### config.mk
export PLATFORM = asap7
export DESIGN_NAME = apb_master_ctrl_flat
export DESIGN_NICKNAME = d
export VERILOG_FILES = /design/src/rtl/apb_master_ctrl_if.sv /design/src/rtl/apb_master_ctrl.sv /design/src/flat_wrapper.sv
export SDC_FILE = /design/constraint.sdc
export NUM_CORES = 1
export LEC_CHECK = 0
export ABC_AREA = 1
export BUFFER_PORTS_ARGS = -buffer_cell BUFx2_ASAP7_75t_R
export CAP_MARGIN = 20
export CELL_PAD_IN_SITES_DETAIL_PLACEMENT = 1
export CELL_PAD_IN_SITES_GLOBAL_PLACEMENT = 2
export CORE_UTILIZATION = 32
export CORNER = WC
export CTS_CLUSTER_DIAMETER = 40
export DETAILED_ROUTE_END_ITERATION = 7
export PLACE_DENSITY = 0.83
export SLEW_MARGIN = 20
export SYNTH_ARGS = -nofsm -noshare
export SYNTH_HDL_FRONTEND = slang
export SYNTH_SLANG_ARGS = --single-unit
export TNS_END_PERCENT = 5
### constraint.sdc
# times in ps, capacitances in fF
create_clock -name PCLK_i -period 1910 [get_ports PCLK_i]
set_input_delay 477.5 -clock PCLK_i [delete_from_list [all_inputs] [get_ports PCLK_i]]
set_output_delay 477.5 -clock PCLK_i [all_outputs]
set_load 1 [all_outputs]
### src/rtl/apb_master_ctrl_if.sv
// Bundle of the command, response and APB signals seen by apb_master_ctrl.
// The master modport is the controller's view; slave is the environment view.
interface apb_master_ctrl_if #(
   parameter int ID_NUM = 4,
   parameter int ADDR_W = 12,
   parameter int DATA_W = 32
);
   localparam int STRB_W = DATA_W / 8;
   localparam int WR_W   = ID_NUM + ADDR_W + STRB_W + DATA_W;
   localparam int RD_W   = ID_NUM + ADDR_W;
   localparam int RSP_W  = 1 + ID_NUM + DATA_W + 1;

   // write command FIFO side: {id, addr, strb, data}
   logic              wr_vld_i;
   logic              wr_rdy_o;
   logic [WR_W-1:0]   wr_payload_i;
   // read command FIFO side: {id, addr}
   logic              rd_vld_i;
   logic              rd_rdy_o;
   logic [RD_W-1:0]   rd_payload_i;
   // response record: {is_wr, id, rdata, err}
   logic              rsp_vld_o;
   logic              rsp_rdy_i;
   logic [RSP_W-1:0]  rsp_payload_o;
   // APB bus
   logic              PSEL_o;
   logic              PENABLE_o;
   logic              PWRITE_o;
   logic [ADDR_W-1:0] PADDR_o;
   logic [DATA_W-1:0] PWDATA_o;
   logic [STRB_W-1:0] PSTRB_o;
   logic [DATA_W-1:0] PRDATA_i;
   logic              PREADY_i;
   logic              PSLVERR_i;

   modport master (
      input  wr_vld_i, wr_payload_i, rd_vld_i, rd_payload_i, rsp_rdy_i,
             PRDATA_i, PREADY_i, PSLVERR_i,
      output wr_rdy_o, rd_rdy_o, rsp_vld_o, rsp_payload_o,
             PSEL_o, PENABLE_o, PWRITE_o, PADDR_o, PWDATA_o, PSTRB_o
   );

   modport slave (
      output wr_vld_i, wr_payload_i, rd_vld_i, rd_payload_i, rsp_rdy_i,
             PRDATA_i, PREADY_i, PSLVERR_i,
      input  wr_rdy_o, rd_rdy_o, rsp_vld_o, rsp_payload_o,
             PSEL_o, PENABLE_o, PWRITE_o, PADDR_o, PWDATA_o, PSTRB_o
   );
endinterface

### src/rtl/apb_master_ctrl.sv
// APB-side sequencer of the AXI-to-APB bridge. Pops write/read commands with
// round-robin arbitration, runs one SETUP/ACCESS transfer at a time, enforces
// a PREADY timeout and hands a response record back to the AXI side.
module apb_master_ctrl #(
   parameter int ID_NUM      = 4,
   parameter int ADDR_W      = 12,
   parameter int DATA_W      = 32,
   parameter int TIMEOUT_CYC = 255
) (
   input  logic              PCLK_i,
   input  logic              PRESET_i,
   apb_master_ctrl_if.master bus,
   output logic              busy_o
);
   localparam int STRB_W = DATA_W / 8;
   // counter holds 0..TIMEOUT_CYC-1; a disabled timeout keeps a 1-bit stub
   localparam int CNT_W   = (TIMEOUT_CYC > 0) ? $clog2(TIMEOUT_CYC + 1) : 1;
   localparam int TO_LAST = (TIMEOUT_CYC > 0) ? TIMEOUT_CYC - 1 : 0;
   localparam logic [CNT_W-1:0] TO_LAST_C = CNT_W'(TO_LAST);

   typedef enum logic [1:0] {S_IDLE, S_SETUP, S_ACCESS, S_RESP} state_e;

   state_e            state_q, state_d;
   logic              last_wr_q, last_wr_d;   // 1: last grant went to write
   logic              is_wr_q, is_wr_d;
   logic [ID_NUM-1:0] id_q, id_d;
   logic [ADDR_W-1:0] addr_q, addr_d;
   logic [STRB_W-1:0] strb_q, strb_d;
   logic [DATA_W-1:0] wdata_q, wdata_d;
   logic [DATA_W-1:0] rdata_q, rdata_d;
   logic              err_q, err_d;
   logic [CNT_W-1:0]  cnt_q, cnt_d;

   logic [ID_NUM-1:0] wr_id, rd_id;
   logic [ADDR_W-1:0] wr_addr, rd_addr;
   logic [STRB_W-1:0] wr_strb;
   logic [DATA_W-1:0] wr_data;
   logic              grant_pt, grant_wr, grant_rd, timeout;

   assign {wr_id, wr_addr, wr_strb, wr_data} = bus.wr_payload_i;
   assign {rd_id, rd_addr}                   = bus.rd_payload_i;

   // A grant may happen in IDLE or at the RESP handoff. Gating with reset keeps
   // the FIFOs from being popped while the command registers are held clear.
   assign grant_pt = !PRESET_i &&
                     ((state_q == S_IDLE) || (state_q == S_RESP && bus.rsp_rdy_i));
   // On a tie the side opposite the last grant wins.
   assign grant_wr = grant_pt && bus.wr_vld_i && (!bus.rd_vld_i || !last_wr_q);
   assign grant_rd = grant_pt && bus.rd_vld_i && !grant_wr;
   // Last ACCESS cycle allowed without PREADY; never fires when disabled.
   assign timeout  = (TIMEOUT_CYC > 0) && (cnt_q == TO_LAST_C);

   // Next-state, command capture and response capture.
   always_comb begin
      state_d   = state_q;
      last_wr_d = last_wr_q;
      is_wr_d   = is_wr_q;
      id_d      = id_q;
      addr_d    = addr_q;
      strb_d    = strb_q;
      wdata_d   = wdata_q;
      rdata_d   = rdata_q;
      err_d     = err_q;
      cnt_d     = cnt_q;

      case (state_q)
         S_IDLE:   state_d = S_IDLE;
         S_SETUP:  state_d = S_ACCESS;
         S_ACCESS: begin
            cnt_d = cnt_q + 1'b1;
            // PREADY takes priority over a timeout landing in the same cycle
            if (bus.PREADY_i) begin
               err_d   = bus.PSLVERR_i;
               rdata_d = is_wr_q ? '0 : bus.PRDATA_i;
               state_d = S_RESP;
            end else if (timeout) begin
               err_d   = 1'b1;
               rdata_d = '0;
               state_d = S_RESP;
            end
         end
         S_RESP:   if (bus.rsp_rdy_i) state_d = S_IDLE;
         default:  state_d = S_IDLE;
      endcase

      // A grant overrides the IDLE/RESP outcome above and starts a new transfer.
      if (grant_wr) begin
         is_wr_d   = 1'b1;
         id_d      = wr_id;
         addr_d    = wr_addr;
         strb_d    = wr_strb;
         wdata_d   = wr_data;
         last_wr_d = 1'b1;
         cnt_d     = '0;
         state_d   = S_SETUP;
      end else if (grant_rd) begin
         // reads present zero strobes and data on the bus
         is_wr_d   = 1'b0;
         id_d      = rd_id;
         addr_d    = rd_addr;
         strb_d    = '0;
         wdata_d   = '0;
         last_wr_d = 1'b0;
         cnt_d     = '0;
         state_d   = S_SETUP;
      end
   end

   // State and datapath registers, cleared asynchronously.
   always_ff @(posedge PCLK_i or posedge PRESET_i) begin
      if (PRESET_i) begin
         state_q   <= S_IDLE;
         last_wr_q <= 1'b0;
         is_wr_q   <= 1'b0;
         id_q      <= '0;
         addr_q    <= '0;
         strb_q    <= '0;
         wdata_q   <= '0;
         rdata_q   <= '0;
         err_q     <= 1'b0;
         cnt_q     <= '0;
      end else begin
         state_q   <= state_d;
         last_wr_q <= last_wr_d;
         is_wr_q   <= is_wr_d;
         id_q      <= id_d;
         addr_q    <= addr_d;
         strb_q    <= strb_d;
         wdata_q   <= wdata_d;
         rdata_q   <= rdata_d;
         err_q     <= err_d;
         cnt_q     <= cnt_d;
      end
   end

   // Bus controls decode straight from state so reset drops them at once;
   // address/data come from the command registers and hold while idle.
   assign bus.PSEL_o        = (state_q == S_SETUP) || (state_q == S_ACCESS);
   assign bus.PENABLE_o     = (state_q == S_ACCESS);
   assign bus.PWRITE_o      = is_wr_q;
   assign bus.PADDR_o       = addr_q;
   assign bus.PWDATA_o      = wdata_q;
   assign bus.PSTRB_o       = strb_q;
   assign bus.wr_rdy_o      = grant_wr;
   assign bus.rd_rdy_o      = grant_rd;
   assign bus.rsp_vld_o     = (state_q == S_RESP);
   assign bus.rsp_payload_o = {is_wr_q, id_q, rdata_q, err_q};
   assign busy_o            = (state_q != S_IDLE);
endmodule
### src/flat_wrapper.sv
// flat-port wrapper written by rule: the top's interface ports become plain ports
module apb_master_ctrl_flat 
#(
   parameter int ID_NUM      = 4,
   parameter int ADDR_W      = 12,
   parameter int DATA_W      = 32,
   parameter int TIMEOUT_CYC = 255
)
  (PCLK_i, PRESET_i, busy_o, bus_wr_vld_i, bus_wr_payload_i, bus_rd_vld_i, bus_rd_payload_i, bus_rsp_rdy_i, bus_PRDATA_i, bus_PREADY_i, bus_PSLVERR_i, bus_wr_rdy_o, bus_rd_rdy_o, bus_rsp_vld_o, bus_rsp_payload_o, bus_PSEL_o, bus_PENABLE_o, bus_PWRITE_o, bus_PADDR_o, bus_PWDATA_o, bus_PSTRB_o);
  apb_master_ctrl_if #(.ID_NUM(ID_NUM), .ADDR_W(ADDR_W), .DATA_W(DATA_W)) bus_i ();
  input  logic PCLK_i;
  input  logic PRESET_i;
  output logic busy_o;
  input wire logic [$bits(bus_i.wr_vld_i)-1:0] bus_wr_vld_i;
  input wire logic [$bits(bus_i.wr_payload_i)-1:0] bus_wr_payload_i;
  input wire logic [$bits(bus_i.rd_vld_i)-1:0] bus_rd_vld_i;
  input wire logic [$bits(bus_i.rd_payload_i)-1:0] bus_rd_payload_i;
  input wire logic [$bits(bus_i.rsp_rdy_i)-1:0] bus_rsp_rdy_i;
  input wire logic [$bits(bus_i.PRDATA_i)-1:0] bus_PRDATA_i;
  input wire logic [$bits(bus_i.PREADY_i)-1:0] bus_PREADY_i;
  input wire logic [$bits(bus_i.PSLVERR_i)-1:0] bus_PSLVERR_i;
  output wire logic [$bits(bus_i.wr_rdy_o)-1:0] bus_wr_rdy_o;
  output wire logic [$bits(bus_i.rd_rdy_o)-1:0] bus_rd_rdy_o;
  output wire logic [$bits(bus_i.rsp_vld_o)-1:0] bus_rsp_vld_o;
  output wire logic [$bits(bus_i.rsp_payload_o)-1:0] bus_rsp_payload_o;
  output wire logic [$bits(bus_i.PSEL_o)-1:0] bus_PSEL_o;
  output wire logic [$bits(bus_i.PENABLE_o)-1:0] bus_PENABLE_o;
  output wire logic [$bits(bus_i.PWRITE_o)-1:0] bus_PWRITE_o;
  output wire logic [$bits(bus_i.PADDR_o)-1:0] bus_PADDR_o;
  output wire logic [$bits(bus_i.PWDATA_o)-1:0] bus_PWDATA_o;
  output wire logic [$bits(bus_i.PSTRB_o)-1:0] bus_PSTRB_o;
  assign bus_i.wr_vld_i = bus_wr_vld_i;
  assign bus_i.wr_payload_i = bus_wr_payload_i;
  assign bus_i.rd_vld_i = bus_rd_vld_i;
  assign bus_i.rd_payload_i = bus_rd_payload_i;
  assign bus_i.rsp_rdy_i = bus_rsp_rdy_i;
  assign bus_i.PRDATA_i = bus_PRDATA_i;
  assign bus_i.PREADY_i = bus_PREADY_i;
  assign bus_i.PSLVERR_i = bus_PSLVERR_i;
  assign bus_wr_rdy_o = bus_i.wr_rdy_o;
  assign bus_rd_rdy_o = bus_i.rd_rdy_o;
  assign bus_rsp_vld_o = bus_i.rsp_vld_o;
  assign bus_rsp_payload_o = bus_i.rsp_payload_o;
  assign bus_PSEL_o = bus_i.PSEL_o;
  assign bus_PENABLE_o = bus_i.PENABLE_o;
  assign bus_PWRITE_o = bus_i.PWRITE_o;
  assign bus_PADDR_o = bus_i.PADDR_o;
  assign bus_PWDATA_o = bus_i.PWDATA_o;
  assign bus_PSTRB_o = bus_i.PSTRB_o;
  apb_master_ctrl #(.ID_NUM(ID_NUM), .ADDR_W(ADDR_W), .DATA_W(DATA_W), .TIMEOUT_CYC(TIMEOUT_CYC)) u_core (.PCLK_i(PCLK_i), .PRESET_i(PRESET_i), .bus(bus_i), .busy_o(busy_o));
endmodule
* Yosys cells after proc, flatten, opt, wreduce, memory -nomap -nowiden
Index checks and enable logic that the tools add are counted.
** Storage, ports and cells
- Input port bits :: 107
- Output and inout bits :: 93
- Register bits :: 96
** Operators by class
- Multiplexer cells :: 24
- Reduce and logical (&&, ||, !) cells :: 20
- Equal/unequal tests :: 6
- $add $sub $neg :: 1
** Operator list (number)
- $mux W32 :: 5
- $mux W12 :: 2
- $mux W8 :: 3
- $mux W4 :: 4
- $mux W2 :: 5
- $add A8 B1 Y8 const B :: 1
- $eq A8 B8 Y1 const B :: 1
- $pmux W2 S4 :: 1
- $logic_and A1 B1 Y1 :: 6
- $reduce_bool A2 Y1 :: 3
- $ne A5 B3 Y1 const B :: 1
- $eq A2 B2 Y1 const B :: 2
- $logic_not A1 Y1 :: 4
- $mux W1 :: 4
- $ne A4 B3 Y1 const B :: 1
- $reduce_and A2 Y1 :: 2
- $logic_or A1 B1 Y1 :: 3
- $reduce_bool A3 Y1 :: 1
- $eq A2 B1 Y1 const B :: 1
- $logic_not A2 Y1 :: 1

* Logic depth before layout (Yosys ltp)
Gate-level depths: netlist of the first run.
- Depth after elaboration :: 10
- Depth in mapped cells :: 8
- Depth with buffers taken out :: 6

* Worst setup path before layout of the first run
No wires, ideal clock.
- Kind :: input to output
- From :: in PRESET_i
- To :: out bus_rd_rdy_o
- Path buffers :: 1
- Slack :: 157.8 ps
- Required time :: 1432.5 ps
- Stages :: 5
- Data arrival time :: 1274.7 ps
- Path through :: INVx1 OAI21x1 NOR2x2 BUFx2 AND3x1
** On the way
- Cells in the longest elaborated chain, start to end :: 6
- Elaborated cells between the ends (all ways) :: 7
- Classes of those cells :: 7 x reduce/logical
** Ends and longest elaborated chain
- from (decl) :: line flat_wrapper.sv:12 : input logic PRESET_i;
- $logic_not A1 Y1 (*) :: line apb_master_ctrl.sv:45 : assign grant_pt = !PRESET_i &&
- $logic_and A1 B1 Y1 (*) :: line apb_master_ctrl.sv:45
- $logic_and A1 B1 Y1 (2 in series) :: line apb_master_ctrl.sv:48 : assign grant_wr = grant_pt && bus.wr_vld_i && (!bus.rd_vld_i || !last_wr_q);
- $logic_not A1 Y1 :: line apb_master_ctrl.sv:49 : assign grant_rd = grant_pt && bus.rd_vld_i && !grant_wr;
- $logic_and A1 B1 Y1 (*) :: line apb_master_ctrl.sv:49
- to (decl) :: line flat_wrapper.sv:23 : output wire logic [$bits(bus_i.rd_rdy_o)-1:0] bus_rd_rdy_o;
Mark *: on every way between the ends. The rest lies on a longest branch, timed or not.

* Final worst setup path of the first run
- From :: in bus_rd_vld_i
- To :: out bus_wr_rdy_o
** On the way
- Cells in the longest elaborated chain, start to end :: 3
** Ends and longest elaborated chain
- from (decl) :: line flat_wrapper.sv:16 : input wire logic [$bits(bus_i.rd_vld_i)-1:0] bus_rd_vld_i;
- $logic_not A1 Y1 :: line apb_master_ctrl.sv:48
- $logic_or A1 B1 Y1 :: line apb_master_ctrl.sv:48
- $logic_and A1 B1 Y1 :: line apb_master_ctrl.sv:48
- to (decl) :: line flat_wrapper.sv:22 : output wire logic [$bits(bus_i.wr_rdy_o)-1:0] bus_wr_rdy_o;
Every way passes these cells.

==> results.toml, run 1 <==
[synth]
ys_warn_count = 1
synth-seq-area-share_pct = 51.10
synth_async_sr_flop_share_pct = 100.0
synth.avg_cell_area_sq_um = 0.1433
syn_area_sq_um = 71.22
synth.ff_latch_count = 96
synth_cells = 497
synthFlopType = "DFFASRHQNx1"
synth.distinct_cells = 26

[routing]
wl_per_cell_um = 2.045
ant_nets = 0
wirelength_um = 1818
drc_errors = 0
vias = 5442
first_pass_iters = 3
via_per_inst = 6.121
drt_iter0_drc = 107

[grt]
m4_usage_pct = 3.312
use_m3_pct = 14.68
grt_max_degree = 78
grtUsageTotal_pct = 7.803
grt_pass1_vias = 5435
grt_pass1_wl_um = 2853
m2_usage_pct = 17.75
grt-ovfl-total = 0
grt-busiest-layer = "M2"

[timing]
period_minus_slack_ps = 1398
finalSetupViolCount = 0
fmax_mhz = 715.1
min_period_over_period_pct = 73.22
rsz0062_at_grt = "false"
hold_viol_final = 0
slew_headroom_pct = 26.16
finalMaxSlewViolations = 0
worstMarginPinSlew_ps = 236.3
skew_ps = 7.154
tns_ps = 0
worst_slack_ps = 511.5

[clock_tree]
clock_latency_ps = 95
root_buffer = "BUFx4"
path_clk_slew_ps = 41
cts_setup_buffers = 0
clk_path_buf_depth = 2
hold_buffers = 0
cts_sinks = 96
cts_tree = "built"
cts.repair.resized = 0
numCtsBuffers = 9
htree_num_levels = 3

[die]
start_util_pct = 32.90
die_y_um = 16.92
die-area_sq_um = 286.2
dieWidth_um = 16.92
core_sq_um = 216.5
fp-row-count = 54
ios = 200

[placed_design]
dp_hpwl_um = 1429
gp_congestion = 0.5588
place_ws_ps = 508.4
port_buffers = 199

[power_and_ir_drop]
p_per_area_nw_per_um2 = 2403
leakage_nw = 779.1
ir_drop_mv = 0.5744

[worst_setup_path]
worstPathArrival_ps = 921
path_max_fanout = 38
cp_data_required_time_ps = 1433
worstSetupStartpointType = "input pin"
criticalPathCategory = "input pin to output port"
crit_path_end_kind = "output port"

[finish]
layout_common_cells = "206 x BUFx2, 131 x INVx1, 96 x DFFASRHQNx1, 96 x TIEHIx1, 39 x OAI21x1"
num_antenna_cells = 0
drive_gt1_share_pct = 30.86
fin_util_pct = 42.79
syn_to_final_growth_pct = 30.09
finalNetCount = 883
final_common_cell = "BUFx2"
nFillCells = 1432

[outcome]
status = "complete, no violations"

[flow_run]
max_cap_viol_count = 0

[worst_hold_path]
hp-class = "register to register"
[Yosys cell counts, drive strengths merged, types with 3 or more instances]
library cell / count / area [sq um]
AND3: 6 / 0.5249
OAI21: 39 / 4.549
DFFASRHQN: 96 / 36.39
BUF: 33 / 2.843
NAND2: 41 / 4.053
AOI21: 3 / 0.3499
AO21: 34 / 2.974
NOR3: 3 / 0.4811
NOR2: 13 / 1.196
AO22: 36 / 4.724
NAND3: 19 / 3.047
INV: 133 / 5.832
AND4: 32 / 3.266
[cells by family after synthesis]
group                  after synthesis  share of synthesized area [%]
flip-flops                          96                          51.10
AO/OA/AOI/OAI                      114                          17.97
other                                1                        0.06141
buffers and inverters              166                          12.18
AND/OR/NAND/NOR                    117                          18.01
XOR/XNOR                             3                         0.6755
[flip-flops by register name (all words and copies together) (netlist names)]
| signal | count |
|---|---|
| u_core.bus.PWDATA_o | 32 |
| u_core.rdata_q | 32 |
| u_core.bus.PADDR_o | 12 |
| u_core.cnt_q | 8 |
| u_core.bus.PSTRB_o | 4 |
| u_core.id_q | 4 |
| u_core.state_q | 2 |
| u_core.err_q | 1 |
| u_core.last_wr_q | 1 |
[path summary, 6_finish.rpt]
check / from / end / slack (ps) / depth (start not counted)
hold reg to reg: u_core.err_q$_DFFE_PP0P_ / u_core.err_q$_DFFE_PP0P_ / 84 / 1
max in group asynchronous: PRESET_i / u_core.rdata_q[30]$_DFFE_PP0P_ / 1300 / 3
setup / recovery: bus_rd_vld_i / bus_wr_rdy_o / 512 / 7
hold / removal: u_core.err_q$_DFFE_PP0P_ / u_core.err_q$_DFFE_PP0P_ / 84 / 1
setup reg to reg: u_core.last_wr_q$_DFFE_PP0P_ / u_core.bus.PWDATA_o[9]$_DFFE_PP0P_ / 1239 / 6
min in group asynchronous: PRESET_i / u_core.rdata_q[31]$_DFFE_PP0P_ / 406 / 2
[metal layers]
layer  up-vias  wire, um
M1        2031         -
M2        2964       711
M3         355       833
M4          92       194
M5           0        78
M6           0         0
M7           -         0
[cell type report]
| type | instances | area [sq um] | share of cell area [%] |
|---|---|---|---|
| flip-flops and latches | 96 | 36.39 | 39.28 |
| multi-input cells | 234 | 26.11 | 28.18 |
| repair buffers | 206 | 15.06 | 16.25 |
| inverters | 133 | 5.876 | 6.341 |
| tie cells | 96 | 4.199 | 4.532 |
| well taps | 108 | 3.149 | 3.399 |
| clock buffers | 11 | 1.196 | 1.290 |
| clock inverters | 5 | 0.6707 | 0.7238 |
[power by group]
part / total [mW] / switching [mW] / internal (mW)
logic: 0.111 / 0.0616 / 0.0484
clock network: 0.0261 / 0.0161 / 0.00998
registers: 0.0860 / 0.00876 / 0.0771
[critical path: stages]
cell and delay, ps:
BUFx2 29, INVx1 14, OA21x2 100, INVx2 111, NOR2x1 29, BUFx2 89, BUFx2 60
[stage by stage]
step / hold WS, ps / instance area [sq um] / cells / power [mW]
final: 84.22 / 92.66 / 889 / 0.2226
after global routing: 88.77 / 92.66 / 889 / 0.2335
after CTS: 85.08 / 92.66 / 889 / 0.2255
after detailed placement: 85.87 / 90.79 / 873 / 0.1994
after global placement: 83.76 / 90.79 / 873 / 0.1976
after floorplan: 80.91 / 75.38 / 592 / 0.1638
(Power assumes the default switching activity.)
==> run 2: changes to the inputs <==
Settings changed: ABC_AREA 1 to 0, CORE_UTILIZATION 32 to 33, PLACE_DENSITY 0.83 to 0.84.
Clock period 1910 ps to 1341 ps, I/O delays scaled along.
==> results.toml, run 2 <==
[timing]
finalMaxSlewViolations = 0
slew_headroom_pct = 26.07
rsz0062_at_grt = "false"
period_minus_slack_ps = 979.2
tns_ps = 0
skew_ps = 6.665
worstMarginPinSlew_ps = 236.6
finalSetupViolCount = 0
fmax_mhz = 1021
hold_viol_final = 0
min_period_over_period_pct = 73.02
fin_hold_ws_ps = 99.50

[finish]
layout_common_cells = "207 x BUFx2, 108 x INVx1, 96 x DFFASRHQNx1, 96 x TIEHIx1, 68 x AND3x1"
finalNetCount = 869
fin_area_sq_um = 94.68
fin_util_pct = 42.78
final_cells = 877
drive_gt1_share_pct = 35.85
syn_to_final_growth_pct = 28.14
num_antenna_cells = 0
final_common_cell = "BUFx2"

[synth]
synth_cells = 489
synth.ff_latch_count = 96
yosys-top-cells-area = "DFFASRHQNx1 49%, AND3x1 8.1%, INVx1 6.5%"
synth_top_cell_by_area = "DFFASRHQNx1"
synthFlopType = "DFFASRHQNx1"
ys_warn_count = 1
netlist.area_leader.share_pct = 49.25
synth.avg_cell_area_sq_um = 0.1511
synth.distinct_cells = 30
yosysMostFrequentCell = "INVx1"
synth-seq-area-share_pct = 49.25
syn_area_sq_um = 73.89
synth_async_sr_flop_share_pct = 100.0
synth_commonest_cells = "109 x INVx1, 96 x DFFASRHQNx1, 68 x AND3x1"

[worst_setup_path]
worstPathArrival_ps = 644
crit_path_end_kind = "output port"
criticalPathCategory = "input pin to output port"
cp_data_required_time_ps = 1006
path_max_fanout = 37
worstSetupStartpointType = "input pin"

[clock_tree]
numCtsBuffers = 9
cts.repair.resized = 0
clock_latency_ps = 94
root_buffer = "BUFx4"
cts_tree = "built"
hold_buffers = 0
clk_path_buf_depth = 2
cts_setup_buffers = 0
path_clk_slew_ps = 42
cts_sinks = 96
htree_num_levels = 3

[die]
core_sq_um = 221.3
fp-row-count = 55
dieWidth_um = 16.96
die-area_sq_um = 287.7
start_util_pct = 33.39
die_y_um = 16.96
ios = 200

[grt]
grt_pass1_wl_um = 2879
grtUsageTotal_pct = 7.811
grt_max_degree = 52
grt-ovfl-total = 0
grt_pass1_vias = 5760

[routing]
drt_iter0_drc = 218
ant_nets = 0
wirelength_um = 1859
vias = 5699
wl_per_cell_um = 2.120
first_pass_iters = 4
via_per_inst = 6.498
drc_errors = 0

[placed_design]
placed_cells = 859
gp_congestion = 0.5350
dpl_cell_area_sq_um = 92.63
dp_hpwl_um = 1370
port_buffers = 199

[worst_hold_path]
hp-class = "register to register"

[power_and_ir_drop]
p_per_area_nw_per_um2 = 3489
leakage_nw = 792.9
ir_drop_mv = 0.7918

[outcome]
status = "complete, no violations"

[flow_run]
max_cap_viol_count = 0
-- run 2: cell types whose count changed after synthesis, sizes merged, moves of 16 or more --
cell,previous run,this run
OAI21,39,5
AO21,34,18
AO221,0,32
AND3,6,68
AND4,32,0
OA31,0,16
INV,133,112
NAND2,41,4
NAND3,19,1
-- run 2: cells by family (layout without fill, tap and decap cells) --
logic type | count (synthesis) | in the layout | synth area share (%)
AOI/OAI and AO/OA | 127 | 127 | 23.46
xor gates and xnor gates | 3 | 3 | 0.6511
buffers and inverters | 154 | 337 | 11.80
DFF | 96 | 96 | 49.25
other | 1 | 96 | 0.05919
and+or+nand+nor | 108 | 108 | 14.78
-- run 2: stage by stage --
stage / power (mW) / setup slack (ps)
floorplan: 0.2417 / 22.58
global placement: 0.2892 / 256.9
detailed placement: 0.2921 / 249.1
CTS: 0.3322 / 248.2
global route: 0.3444 / 346.1
finish: 0.3303 / 361.8
-- run 2: layout make-up --
type	count	area, sq um
Tap cell	110	3.208
Clock buffer	13	1.604
Inverter	112	4.986
Clock inverter	3	0.2479
Timing Repair Buffer	209	15.31
Fill cell	1443	126.6
Sequential cell	96	36.39
Multi-Input combinational cell	238	28.74
Tie cell	96	4.199
-- run 2: worst max-delay path: stages --
cell	delay, ps
BUFx2	25
AO21x1	58
INVx2	63
NOR2x2	85
BUFx2	61
-- run 2: worst paths after layout --
check,slack (ps),to,cells after the start,from
setup / recovery,362,bus_wr_rdy_o,5,bus_rsp_rdy_i
hold / removal,100,u_core.bus.PWDATA_o[27]$_DFFE_PP0P_,2,u_core.bus.PWDATA_o[27]$_DFFE_PP0P_
setup reg to reg,674,u_core.bus.PADDR_o[8]$_DFFE_PP0P_,7,u_core.state_q[1]$_DFFE_PP0P_
hold reg to reg,100,u_core.bus.PWDATA_o[27]$_DFFE_PP0P_,2,u_core.bus.PWDATA_o[27]$_DFFE_PP0P_
max in group asynchronous,845,u_core.last_wr_q$_DFFE_PP0P_,3,PRESET_i
min in group asynchronous,278,u_core.id_q[0]$_DFFE_PP0P_,2,PRESET_i
-- run 2: metal layers --
layer | up-vias | track usage [%] | wire length, um
M5 | 0 | 3.447 | 121
M7 | - | 0 | 0
M4 | 125 | 2.337 | 161
M3 | 360 | 15.30 | 878
M6 | 0 | 0 | 0
M2 | 3102 | 17.36 | 697
M1 | 2112 | - | -
-- run 2: power by group --
| part | internal (mW) | switching, mW |
|---|---|---|
| sequential | 0.112 | 0.0119 |
| combinational | 0.0812 | 0.0838 |
| clock | 0.0182 | 0.0220 |
